[config.mk]
export PLATFORM = ihp-sg13g2
export DESIGN_NAME = spi_txn_arbiter
export DESIGN_NICKNAME = d
export VERILOG_FILES = /design/src/rtl/spi_txn_arbiter.sv
export SDC_FILE = /design/constraint.sdc
export NUM_CORES = 1
export LEC_CHECK = 0
export BUFFER_PORTS_ARGS = -buffer_cell sg13g2_buf_2
export CAP_MARGIN = 20
export CORE_MARGIN = 20
export CORE_UTILIZATION = 47
export DETAILED_ROUTE_END_ITERATION = 10
export GPL_ROUTABILITY_DRIVEN = 0
export PLACE_DENSITY_LB_ADDON = 0.2
export SETUP_SLACK_MARGIN = 0.15
export SLEW_MARGIN = 40
export SYNTH_ARGS = -nofsm -noshare
export SYNTH_HDL_FRONTEND = slang
export SYNTH_SLANG_ARGS = --single-unit
[constraint.sdc]
create_clock -name clk -period 1.09 [get_ports clk]
set_input_delay 0.1635 -clock clk [delete_from_list [all_inputs] [get_ports clk]]
set_output_delay 0.1635 -clock clk [all_outputs]
set_load 0.01 [all_outputs]
[src/rtl/spi_txn_arbiter.sv]
// spi_txn_arbiter
//   Shares one SPI master between NREQ clients. A round-robin pick loads the
//   winner's word onto the master data input, issues a one-cycle start, follows
//   the master busy window, pulses a one-hot ack (with err on start timeout) and
//   then holds an idle gap before the next arbitration.
// Ports:
//   clk, reset            clock and synchronous active-high reset
//   req[NREQ]             per-client request levels
//   req_data[NREQ*DW]     per-client words, slice i = req_data[i*DW +: DW]
//   ack[NREQ], err        one-cycle completion pulse, err = master never went busy
//   grant[NREQ]           one-hot owner of the current transaction, 0 when idle
//   mst_start, mst_data   start strobe and registered word to the SPI master
//   mst_busy              master transfer in progress
//   arb_busy              high whenever the arbiter is not idle
module spi_txn_arbiter #(
  parameter int NREQ       = 4,
  parameter int DW         = 16,
  parameter int START_TO   = 8,
  parameter int GAP_CYCLES = 2
) (
  input  logic               clk,
  input  logic               reset,
  input  logic [NREQ-1:0]    req,
  input  logic [NREQ*DW-1:0] req_data,
  output logic [NREQ-1:0]    ack,
  output logic               err,
  output logic [NREQ-1:0]    grant,
  output logic               mst_start,
  output logic [DW-1:0]      mst_data,
  input  logic               mst_busy,
  output logic               arb_busy
);

  localparam int LW = (NREQ > 1) ? $clog2(NREQ) : 1;
  localparam int CW = $clog2(START_TO);
  localparam int GW = $clog2(GAP_CYCLES + 1);

  typedef enum logic [2:0] {
    ST_IDLE      = 3'd0,
    ST_START     = 3'd1,
    ST_WAIT_BUSY = 3'd2,
    ST_WAIT_DONE = 3'd3,
    ST_GAP       = 3'd4
  } state_t;

  function automatic logic [NREQ-1:0] onehot(input logic [LW-1:0] idx);
    logic [NREQ-1:0] v;
    v      = '0;
    v[idx] = 1'b1;
    return v;
  endfunction

  state_t          state_r, state_nxt_s;
  logic [CW-1:0]   cnt_r, cnt_nxt_s;
  logic [GW-1:0]   gap_r, gap_nxt_s;
  logic [LW-1:0]   last_r, last_nxt_s;
  logic [NREQ-1:0] grant_r, grant_nxt_s;
  logic [NREQ-1:0] ack_r, ack_nxt_s;
  logic            err_r, err_nxt_s;
  logic            start_r, start_nxt_s;
  logic [DW-1:0]   data_r, data_nxt_s;
  logic            arb_busy_r, arb_busy_nxt_s;

  logic            win_found_s;
  logic [LW-1:0]   win_idx_s;
  logic [LW-1:0]   scan_s;
  logic [DW-1:0]   win_data_s;

  // Round-robin scan starting one past the last winner, plus the winner's word.
  always_comb begin
    win_found_s = 1'b0;
    win_idx_s   = '0;
    scan_s      = '0;
    win_data_s  = '0;
    for (int i = 1; i <= NREQ; i++) begin
      scan_s = LW'((int'(last_r) + i) % NREQ);
      if (!win_found_s && req[scan_s]) begin
        win_found_s = 1'b1;
        win_idx_s   = scan_s;
      end else begin
        win_found_s = win_found_s;
      end
    end
    for (int i = 0; i < NREQ; i++) begin
      if (win_idx_s == LW'(i)) begin
        win_data_s = req_data[i*DW +: DW];
      end else begin
        win_data_s = win_data_s;
      end
    end
  end

  // Next-state and next-output logic; registered outputs hold unless changed.
  always_comb begin
    state_nxt_s = state_r;
    cnt_nxt_s   = cnt_r;
    gap_nxt_s   = gap_r;
    last_nxt_s  = last_r;
    grant_nxt_s = grant_r;
    data_nxt_s  = data_r;
    ack_nxt_s   = '0;
    err_nxt_s   = 1'b0;
    start_nxt_s = 1'b0;
    case (state_r)
      ST_IDLE: begin
        if (win_found_s) begin
          grant_nxt_s = onehot(win_idx_s);
          data_nxt_s  = win_data_s;
          last_nxt_s  = win_idx_s;
          start_nxt_s = 1'b1;
          state_nxt_s = ST_START;
        end else begin
          state_nxt_s = ST_IDLE;
        end
      end
      ST_START: begin
        cnt_nxt_s   = '0;
        state_nxt_s = ST_WAIT_BUSY;
      end
      ST_WAIT_BUSY: begin
        if (mst_busy) begin
          state_nxt_s = ST_WAIT_DONE;
        end else if (cnt_r == CW'(START_TO - 1)) begin
          // Master never acknowledged the start: complete with error.
          ack_nxt_s   = grant_r;
          err_nxt_s   = 1'b1;
          grant_nxt_s = '0;
          gap_nxt_s   = '0;
          state_nxt_s = ST_GAP;
        end else begin
          cnt_nxt_s = cnt_r + CW'(1);
        end
      end
      ST_WAIT_DONE: begin
        // Transfer length belongs to the master, so no timeout here.
        if (!mst_busy) begin
          ack_nxt_s   = grant_r;
          grant_nxt_s = '0;
          gap_nxt_s   = '0;
          state_nxt_s = ST_GAP;
        end else begin
          state_nxt_s = ST_WAIT_DONE;
        end
      end
      ST_GAP: begin
        if (gap_r == GW'(GAP_CYCLES - 1)) begin
          state_nxt_s = ST_IDLE;
        end else begin
          gap_nxt_s = gap_r + GW'(1);
        end
      end
      default: begin
        grant_nxt_s = '0;
        state_nxt_s = ST_IDLE;
      end
    endcase
    arb_busy_nxt_s = (state_nxt_s != ST_IDLE);
  end

  // State and output registers with synchronous reset.
  always_ff @(posedge clk) begin
    if (reset) begin
      state_r    <= ST_IDLE;
      cnt_r      <= '0;
      gap_r      <= '0;
      last_r     <= LW'(NREQ - 1);
      grant_r    <= '0;
      ack_r      <= '0;
      err_r      <= 1'b0;
      start_r    <= 1'b0;
      data_r     <= '0;
      arb_busy_r <= 1'b0;
    end else begin
      state_r    <= state_nxt_s;
      cnt_r      <= cnt_nxt_s;
      gap_r      <= gap_nxt_s;
      last_r     <= last_nxt_s;
      grant_r    <= grant_nxt_s;
      ack_r      <= ack_nxt_s;
      err_r      <= err_nxt_s;
      start_r    <= start_nxt_s;
      data_r     <= data_nxt_s;
      arb_busy_r <= arb_busy_nxt_s;
    end
  end

  assign ack       = ack_r;
  assign err       = err_r;
  assign grant     = grant_r;
  assign mst_start = start_r;
  assign mst_data  = data_r;
  assign arb_busy  = arb_busy_r;

endmodule

# Word-level counts from Yosys, hierarchy flattened
# Cells that the tools add are included.
# op_classes
add_sub_neg	6
n_lt_le_gt_ge	6
n_eq_ne	15
bitwise_logic	3
mux	47
n_reduce_logical	19
# ops
op	count
$mux 16	4
$mux 4	7
$mux 3	6
$mux 2	8
$pmux 4 s4	1
$lt 2x3->1 const B	5
$pmux 3 s5	1
$mux 1	12
$ne 2x2->1 const B	6
$reduce_and 5->1	2
$bmux 1 s2	4
$pmux 4 s2	1
$add 2x1->2 const B	3
$eq 3x2->1 const B	2
$eq 3x3->1 const B	2
$pmux 2 s3	1
$pmux 3 s2	1
$reduce_bool 3->1	2
$add 2x2->2 const B	2
$eq 2x1->1 const B	2
$eq 2x2->1 const B	2
$logic_and 1x1->1	4
$reduce_or 2->1	2
$add 3x1->3 const B	1
11 further kinds	15
# word_totals
ff_bits	37
out_inout_bits	27

# Logic depth before layout (Yosys ltp)
# Gate-level depths: netlist of the first run.
# logic_depth
word_depth	19
mapped_depth	8
mapped_depth_nobuf	5

# Least setup slack after synthesis of the first run
# No wires, ideal clock.
# synth_path
path_kind	input -> register
from	input req[3]
to	register data_r[11] (netlist: mst_data[11])
path_buffers	2
cell_stages	7
setup_ns	0.119
required_time_ns	0.971
setup_slack_ns	-0.003
t_arrival_ns	0.974
path_cell_list	buf_8 nor2b_2 a21o_1 a221oi_1 buf_4 mux2_1 a21o_1
# synth_between
elab_chain_len	17
word_cells_on_any_way	31
classes_between	3 x eq/ne; 20 x mux; 8 x reduce/logical
# synth_rtl
item	line	text
start, declared	23	input logic [NREQ-1:0] req,
$bmux 1 s2	77	if (!win_found_s && req[scan_s]) begin
$mux 1 (implied by the code)	77	
$mux 1	77	
$logic_not 1->1	77	
$logic_and 1x1->1	77	
$mux 1	77	
$logic_not 1->1	77	
$logic_and 1x1->1	77	
$mux 1	77	
$logic_not 1->1	77	
$logic_and 1x1->1	77	
$mux 2	77	
$logic_not 2->1	85	if (win_idx_s == LW'(i)) begin
$mux 16 (4 in series)	85	
end signal, assigned	182	data_r <= data_nxt_s;
end, declared	61	logic [DW-1:0] data_r, data_nxt_s;
# Several ways; a longest one is shown, not always the timed one. The select of a mux whose other input is x is not followed.
# A chain may end at the register's enable or synchronous reset.

# Worst setup path in the final report of the first run
# layout_path
from	register last_r[1]
to	register data_r[15] (netlist: mst_data[15])
# layout_between
elab_chain_len	18
word_cells_on_any_way	35
classes_between	4 x add/sub; 3 x eq/ne; 20 x mux; 8 x reduce/logical
# layout_rtl
item	line	text
start, declared	56	logic [LW-1:0] last_r, last_nxt_s;
start signal, assigned	166	last_r <= LW'(NREQ - 1);
start signal, assigned	177	last_r <= last_nxt_s;
$add 2x1->2	76	scan_s = LW'((int'(last_r) + i) % NREQ);
$bmux 1 s2	77	
$mux 1 (implied by the code)	77	
$mux 1	77	
$logic_not 1->1	77	
$logic_and 1x1->1	77	
$mux 1	77	
$logic_not 1->1	77	
$logic_and 1x1->1	77	
$mux 1	77	
$logic_not 1->1	77	
$logic_and 1x1->1	77	
$mux 2	77	
$logic_not 2->1	85	
$mux 16 (4 in series)	85	
# Several ways; a longest one is shown, not always the timed one. The select of a mux whose other input is x is not followed.

==> results of run 1 <==
registers in the layout, summed over array words and instances, names as in the netlist:
name / count
mst_data: 16
ack: 4
grant: 4
cnt_r: 3
state_r: 3
gap_r: 2
last_r: 2
arb_busy: 1
err: 1
mst_start: 1
synth_stat cells (4+ instances only):
library cell  count  share of area [%]
a21o_1           22                5.9
a21oi_1          34                6.5
a221oi_1         33                 10
and2_1           12                2.3
and3_1           10                2.7
buf_1            16                2.5
buf_2             5               0.96
buf_8             4                2.0
dfrbpq_1         37                 38
inv_1            21                2.4
mux2_1            9                3.4
nand2_1           6               0.92
nand2b_1          6                1.1
nand3_1           7                1.3
nor2_1            9                1.4
nor2b_1          21                4.0
o21ai_1          43                8.2
cells by family (layout without fill, tap and decap cells):
group	count (synthesis)	after routing	synth area share, %
muxes	9	9	3.45
xor gates and xnor gates	1	1	0.307
and+or+nand+nor	84	84	17.3
AOI/OAI and AO/OA	135	135	31.6
buffers and inverters	50	239	8.89
other	1	37	0.153
DFF	37	37	38.3
where the power goes:
group | internal (mW) | switching (mW)
logic | 0.727 | 0.716
clock network | 0.311 | 0.321
registers | 2.08 | 0.0752
layer usage:
| metal | GRT usage [%] | vias to the layer above | wire length, um |
|---|---|---|---|
| Metal5 | 0 | - | 32 |
| Metal4 | 0.0475 | 4 | 576 |
| Metal3 | 14.1 | 136 | 5980 |
| Metal2 | 24.0 | 1459 | 7050 |
| Metal1 | - | 1595 | - |
cell type report:
type                            count  share of cell area (%)
Inverter                           22                    1.80
Multi-Input combinational cell    229                    37.1
Timing Repair Buffer              205                    28.9
Clock inverter                      3                   0.235
Sequential cell                    37                    26.2
Clock buffer                        9                    1.88
Tie cell                           37                    3.86
per-stage QoR:
step	instance area (um2)	cells
3_5_place_dp	6290	495
2_1_floorplan	5060	353
5_1_grt	6960	542
3_3_place_gp	6290	495
6_report	6960	542
4_1_cts	6750	527
worst min-delay path by stage:
stage | start | to | slack (ns) | depth (start not counted)
after floorplan | gap_r[1] | gap_r[1] | 0.25 | 2
after global placement | gap_r[1] | gap_r[1] | 0.27 | 2
after detailed placement | grant[0] | ack[0] | 0.28 | 1
after CTS | mst_busy | state_r[0] | 0.15 | 3
after global routing | mst_busy | state_r[0] | 0.15 | 3
final | mst_busy | state_r[0] | 0.16 | 3
worst max-delay path, stage by stage, from the launching register on:
cell and delay (ns):
dfrbpq_2 0.20, buf_1 0.08, buf_8 0.09, and2_1 0.09, o21ai_1 0.15, a21oi_2 0.13, buf_8 0.11, a221oi_1 0.17
a21oi_2 0.09
timing repair:
action                     CTS  global route
setup buffers               20            15
resized for setup           34            20
setup endpoints to repair   32            31
pin swaps                   29            31
==> results.cfg, run 1 <==
[cts]
cts.sinks = 37
cts_hold_buffers = 0
tritoncts = built
path_clk_slew_ns = 0.05
cts_buffer_depth = 2
htree_levels = 3
cts_buffers = 9
insertion_delay_ns = 0.23
clock-root-buffer = buf_4

[power]
peakVddDrop_v = 0.00595
leakage_nw = 206
powerDensity_mw_per_mm2 = 609
power_mw = 4.23

[worst_setup_path]
worstPathMaxFanout = 8
critPathRequiredTime_ns = 1.19
r2r_cells = 8
start_kind = flop
crit_path_end = mst_data[15]
timing.rr.start = last_r[1]
reg2reg_setup_slack_ns = -0.14
crit_path_start = last_r[1]
arrival_ns = 1.32
worstSetupEndpointType = flop
worstReg2RegEnd = mst_data[15]
worstSetupPathType = reg -> reg

[die]
core_area_mm2 = 0.00943
start_util_pct = 50.2
die_area_mm2 = 0.0197
die_h_um = 140
die_x_um = 140
row_count = 25
num_tap_cells = 0
io_pins = 98

[sta]
fin_crit_sh_pct = 113
tns_ns = -1.95
clock_skew_ns = 0.0129
tightest_slew_ns = 0.238
hold_viol = 0
timing.fmax_ghz = 0.814
period_minus_slack_ns = 1.23
slew_headroom_pct = 90.5
drv_fanout = 0
setup_viol = 19
setup_ws_ns = -0.138
rsz0062_at_grt = true
hold-worst-slack_ns = 0.159
drv_slew = 0

[finish]
syn_to_final_growth_pct = 47.0
seqCellArea_mm2 = 0.00182
mostFrequentLayoutCells = 117 x buf_2, 67 x buf_1, 43 x o21ai_1
fillers = 443
nets = 612
drive_above_1_share_pct = 33.2
fin_util_pct = 73.7
multi_input_area_mm2 = 0.00258
final_common_cell = buf_2
diodes = 0

[place]
port_buffers = 97
dpl.hpwl_mm = 10.6
pre_cts_slack_ns = -0.162

[routing]
drt_wl_total_mm = 13.6
final_antenna_net_count = 0
vias_per_cell = 5.89
post-route-drc-count = 0
vias = 3194
drt_iter0_markers = 398
first_pass_iters = 4
wl_per_cell_um = 25.2

[grt]
grt_max_degree = 9
grt_pass1_vias = 3109
antenna_found_initial = 0
grt_pass1_wl_mm = 20.4
grt_use_total_pct = 9.22
grt_overflow = 0

[synthesis]
synth_cells = 317
yosys_warnings = 1
synth.distinct_cells = 32
ys_seq_elements = 37
synth_area_per_cell_um2 = 14.9
syn-cell-area_mm2 = 0.00473
synth_flop_cell = dfrbpq_1
seq_area_frac_synth_pct = 38.3

[hold_path]
hold_class = in -> reg

[outcome]
violations = setup timing
status = complete, but fails checks

[job]
cap_violations = 0
Note: power is estimated with default switching activity, not from simulation.
==> inputs of run 2 (changes only) <==
==> constraint.sdc (replaced) <==
create_clock -name clk -period 1.09 [get_ports clk]
set_input_delay 0.0545 -clock clk [delete_from_list [all_inputs] [get_ports clk]]
set_output_delay 0.0545 -clock clk [all_outputs]
set_load 0.01 [all_outputs]
==> run 2 against run 1 <==
Against the previous run: the flow still finishes with violations (setup timing); clock power up 2%; final cell count down 3.9%; register-to-register slack about the same; largest cell class unchanged; highest routed layer unchanged.
==> results.cfg, run 2 (same netlist as run 1, synthesis figures left out) <==
[hold_path]
hold_class = in -> reg

[grt]
grt_overflow = 0
use_metal2_pct = 22.1
grt_max_degree = 9
grt_pass1_wl_mm = 19.8
antenna_found_initial = 0
use_metal3_pct = 14.5
top_usage_layer = Metal2
grt_pass1_vias = 3085
grt_use_total_pct = 8.93
use_metal4_pct = 0

[outcome]
violations = setup timing
status = complete, but fails checks

[die]
die_x_um = 140
row_count = 25
core_area_mm2 = 0.00943
num_tap_cells = 0
die_h_um = 140
io_pins = 98
start_util_pct = 50.2
die_area_mm2 = 0.0197

[power]
power.internal_mw = 3.09
peakVddDrop_v = 0.00560
pwr-share-seq_pct = 51.4
p_sw_share_pct = 26.3
clkPwrFrac_pct = 15.4
switching_power_mw = 1.11
powerDensity_mw_per_mm2 = 624
leakage_nw = 218
power_mw = 4.20
combPwrFrac_pct = 33.2

[sta]
rsz0062_at_grt = true
setup_ws_ns = -0.131
setup_viol = 18
hold_viol = 0
period_minus_slack_ns = 1.22
fin_crit_sh_pct = 112
drv_slew = 0
tightest_slew_ns = 0.226
drv_fanout = 0
slew_headroom_pct = 91.0
timing.fmax_ghz = 0.819
clock_skew_ns = 0.0112

[place]
pre_cts_slack_ns = -0.0956
dpl_cell_area_mm2 = 0.00620
dpl.hpwl_mm = 10.3
port_buffers = 97

[routing]
vias = 3027
vias_per_cell = 5.81
wl_per_cell_um = 25.0
drt_iter0_markers = 163
first_pass_iters = 4
final_antenna_net_count = 0
drt_wl_total_mm = 13.0
post-route-drc-count = 0

[finish]
mostFrequentLayoutCells = 113 x buf_2, 49 x buf_1, 43 x o21ai_1
finalInstanceArea_mm2 = 0.00673
fillers = 454
drive_above_1_share_pct = 33.0
nets = 591
final_common_cell = buf_2
diodes = 0
syn_to_final_growth_pct = 42.1
largest_reg_flops = 16

[cts]
clock-root-buffer = buf_4
tritoncts = built
cts_buffer_depth = 2
cts.sinks = 37
path_clk_slew_ns = 0.05
htree_levels = 3
cts_buffers = 9
insertion_delay_ns = 0.23

[worst_setup_path]
worstSetupEndpointType = flop
worstPathMaxFanout = 7
start_kind = flop
arrival_ns = 1.33
critPathRequiredTime_ns = 1.20
worstSetupPathType = reg -> reg

[job]
cap_violations = 0
==> run 2: cell count changes in the layout (fill, tap and decap cells not counted), moves of 3 or more <==
cell / before / now
buf_1: 67 / 49
nand2_1: 3 / 6
nand2_2: 3 / 0
buf_2: 117 / 113
buf_4: 15 / 19
==> run 2: power groups by stage <==
stage                     sequential, mW  clock [mW]  combinational, mW
final                               2.16       0.647               1.39
after global routing                2.17       0.710               1.50
after CTS                           2.15       0.663               1.32
after detailed placement            2.17           0               1.21
after global placement              2.16           0               1.19
after floorplan                     2.19           0              0.682
==> run 2: area by class of cell <==
type                            count  area, um2  share of cell area (%)
Inverter                           22        125                    1.86
Clock inverter                      3       16.3                   0.243
Sequential cell                    37       1820                    27.1
Clock buffer                        9        131                    1.94
Tie cell                           37        269                    3.99
Multi-Input combinational cell    229       2550                    38.0
Timing Repair Buffer              184       1810                    26.9
==> run 2: metrics by stage <==
stage,TNS [ns],hold WS [ns],cells,utilization [%]
after global routing,-2.72,0.0416,521,71.3
after global placement,-0.613,0.262,494,65.8
after floorplan,0,0.176,353,-
final,-1.66,0.0549,521,71.3
after CTS,-0.916,0.0404,519,70.2
after detailed placement,-0.991,0.275,494,65.8
==> run 2: path summary, 6_finish.rpt <==
path                             startpoint           end  slack (ns)  depth (start not counted)
worst max-delay path              last_r[1]  mst_data[11]       -0.13                          5
worst max register to register    last_r[1]  mst_data[11]       -0.13                          5
worst min-delay path            req_data[0]   mst_data[0]        0.05                          3
worst min register to register     grant[3]        ack[3]        0.28                          1
==> run 2: worst max-delay path, cell delays in order (launching register included) <==
cell and delay, ns:
dfrbpq_2 0.22, mux2_2 0.23, a221oi_1 0.18, buf_4 0.18, mux2_1 0.17, a21o_1 0.11
==> run 2: layer usage <==
layer   part of all wire [%]  wire (um)  vias to the layer above
Metal2                    51       6700                     1364
Metal3                    45       5910                       96
Metal5                 0.077         10                        -
Metal1                     -          -                     1565
Metal4                   3.2        415                        2
==> run 2: repair_timing <==
item,in CTS,in global routing
resized for setup,34,14
setup buffers,13,2
endpoints found under the setup margin,31,32
hold buffers,0,0
pin swaps,20,14
gates cloned,0,0
==> inputs of run 3 (changes only) <==
Settings changed: ABC_AREA from default to 1, CORE_UTILIZATION 47 to 46.
==> run 3 against run 2 <==
Against the previous run: the run still ends with setup timing unresolved; maximum frequency is 18% lower; register-to-register slack worse by 0.26 ns; clock power is 6.6% higher; first-iteration DRC count is 6.1% lower; sequential share of layout area is 1.1 points higher; synthesized cell count is 4.7% higher; via count is 10% lower; wire length is 13% lower; flip-flop and latch count stayed put; global-route usage is 0.49 points lower; critical path type unchanged; largest power group is now combinational cells; highest routed layer unchanged.
==> results.cfg, run 3 <==
[sta]
setup_viol = 25
period_minus_slack_ns = 1.48
tightest_slew_ns = 0.192
rsz0062_at_grt = true
fin_crit_sh_pct = 136
slew_headroom_pct = 92.3
drv_fanout = 0
setup_ws_ns = -0.394
hold_viol = 0
hold-worst-slack_ns = 0.0261
drv_slew = 0
clock_skew_ns = 0.00805
timing.fmax_ghz = 0.674

[worst_setup_path]
worstPathMaxFanout = 7
critPathRequiredTime_ns = 1.19
crit_buf_inv = 4
reg2reg_setup_slack_ns = -0.39
r2r_cells = 14
crit_family = simple AND/OR/NAND/NOR gates
worstPathCellList = buf_2 -> nand2_2 -> nand2_2 -> nor2_2 -> nand4_1 -> buf_1 -> nand2_1 -> nor2b_2 -> buf_8 -> nor2_2 -> buf_2 -> a21oi_2 -> nor2b_1 -> nor2_1
arrival_ns = 1.58
crit_cells = 14
worstSetupPathType = reg -> reg
worstReg2RegEnd = mst_data[5]
start_kind = flop
timing.rr.start = last_r[0]
cp_slowest_cell = dfrbpq_2
worstSetupEndpointType = flop
critPathMaxStageDelay_ns = 0.23

[finish]
nets = 603
largest_reg_flops = 16
seqCellArea_mm2 = 0.00182
final_common_cell = buf_2
drive_above_1_share_pct = 36.3
fin_util_pct = 73.9
syn_to_final_growth_pct = 50.5
multi_input_area_mm2 = 0.00227
fillers = 415
mostFrequentLayoutCells = 112 x buf_2, 53 x nand3_1, 44 x buf_1
diodes = 0

[cts]
cts.sinks = 37
htree_levels = 3
clock-root-buffer = buf_4
insertion_delay_ns = 0.23
path_clk_slew_ns = 0.05
cts_buffer_depth = 2
cts_hold_buffers = 0
cts_buffers = 9
tritoncts = built

[synthesis]
syn-cell-area_mm2 = 0.00430
yosys_warnings = 1
ys_seq_elements = 37
synth_commonest_cells = 53 x nand3_1, 51 x nand2_1, 37 x dfrbpq_1
synth_cells = 332
synthTopCellsByArea = dfrbpq_1 42%, nand3_1 11%, nand2_1 8.6%
synth_flop_cell = dfrbpq_1
synth_area_leader_cell = dfrbpq_1
yosys.area.top_type_share_pct = 42.2
seq_area_frac_synth_pct = 42.2
synth.distinct_cells = 23
synth_area_per_cell_um2 = 12.9
yosysMostFrequentCell = nand3_1

[die]
io_pins = 98
die_area_mm2 = 0.0187
die_x_um = 137
core_area_mm2 = 0.00875
num_tap_cells = 0
row_count = 24
start_util_pct = 49.1
die_h_um = 137

[power]
clkPwrFrac_pct = 8.7
peakVddDrop_v = 0.0141
leakage_nw = 191
power.internal_mw = 5.18
pwr-share-seq_pct = 31.0
powerDensity_mw_per_mm2 = 1230
combPwrFrac_pct = 60.3
p_sw_share_pct = 35.0
switching_power_mw = 2.79

[routing]
wl_metal4_um = 327
wl_per_cell_um = 21.1
post-route-drc-count = 0
metal3_length_mm = 4.98
drt_wl_total_mm = 11.3
wl_metal2_mm = 6.01
first_pass_iters = 5
vias = 2714
final_antenna_net_count = 0
vias_per_cell = 5.05
drt_iter0_markers = 153

[hold_path]
hold_class = in -> reg
whs_path_depth = 2
hold_end = gap_r[0]
min-delay-start = reset

[job]
cap_violations = 0

[place]
port_buffers = 97
dpl.hpwl_mm = 9.08

[outcome]
status = complete, but fails checks
violations = setup timing

[grt]
grt_pass1_vias = 2733
grt_use_total_pct = 8.44
grt_max_degree = 9
antenna_found_initial = 0
grt_overflow = 0
grt_pass1_wl_mm = 17.1
==> run 3: cell type report <==
type	count	share of cell area, %
tie cells	37	4.15
clock inverters	3	0.253
flip-flops and latches	37	28.2
clock buffers	13	2.47
multi-input cells	247	35.2
repair buffers	170	27.0
inverters	30	2.75
==> run 3: kinds of logic after synthesis <==
logic type,count (synthesis),share of synthesized area (%)
buffers and inverters,47,7.94
other,1,0.169
flip-flops,37,42.2
XOR/XNOR,2,0.676
AO/OA/AOI/OAI,41,8.66
AND/OR/NAND/NOR,204,40.4
==> run 3: how the worst max path moves through the flow <==
stage              endpoint  slack (ns)  startpoint
2_1_floorplan   mst_data[2]       -0.15   last_r[0]
3_3_place_gp    mst_data[4]       -0.31   last_r[0]
3_5_place_dp    mst_data[5]       -0.42   last_r[0]
4_1_cts         mst_data[5]       -0.36   last_r[0]
5_1_grt        mst_data[12]       -0.53   last_r[0]
6_report        mst_data[5]       -0.39   last_r[0]
==> run 3: per-layer routing <==
layer,global-route usage [%],part of all wire (%)
Metal2,21.3,53
Metal3,13.4,44
Metal4,0,2.9
Metal5,0,0.20
==> run 3: per-stage QoR <==
step / TNS [ns] / cell area [um2] / worst slack (ns) / std cells / power [mW]
after floorplan: -2.23 / 4630 / -0.153 / 368 / 4.94
after global placement: -6.10 / 5800 / -0.306 / 499 / 6.26
after detailed placement: -8.22 / 5800 / -0.417 / 499 / 6.36
after CTS: -7.31 / 6210 / -0.365 / 526 / 7.54
after global routing: -10.40 / 6460 / -0.526 / 537 / 8.52
final: -7.78 / 6460 / -0.394 / 537 / 7.96
==> run 3: power by group through the flow <==
| stage | clock network (mW) | logic, mW | registers [mW] |
|---|---|---|---|
| after floorplan | 0 | 2.42 | 2.51 |
| after global placement | 0 | 3.79 | 2.47 |
| after detailed placement | 0 | 3.87 | 2.49 |
| after CTS | 0.704 | 4.36 | 2.47 |
| after global routing | 0.758 | 5.27 | 2.50 |
| final | 0.690 | 4.81 | 2.47 |
==> run 3: timing repair <==
action,4_1_cts,5_1_grt
endpoints found under the setup margin,26,35
setup buffers,11,11
pin swaps,13,13
endpoints found under the hold margin,0,0
gates resized for setup,30,28
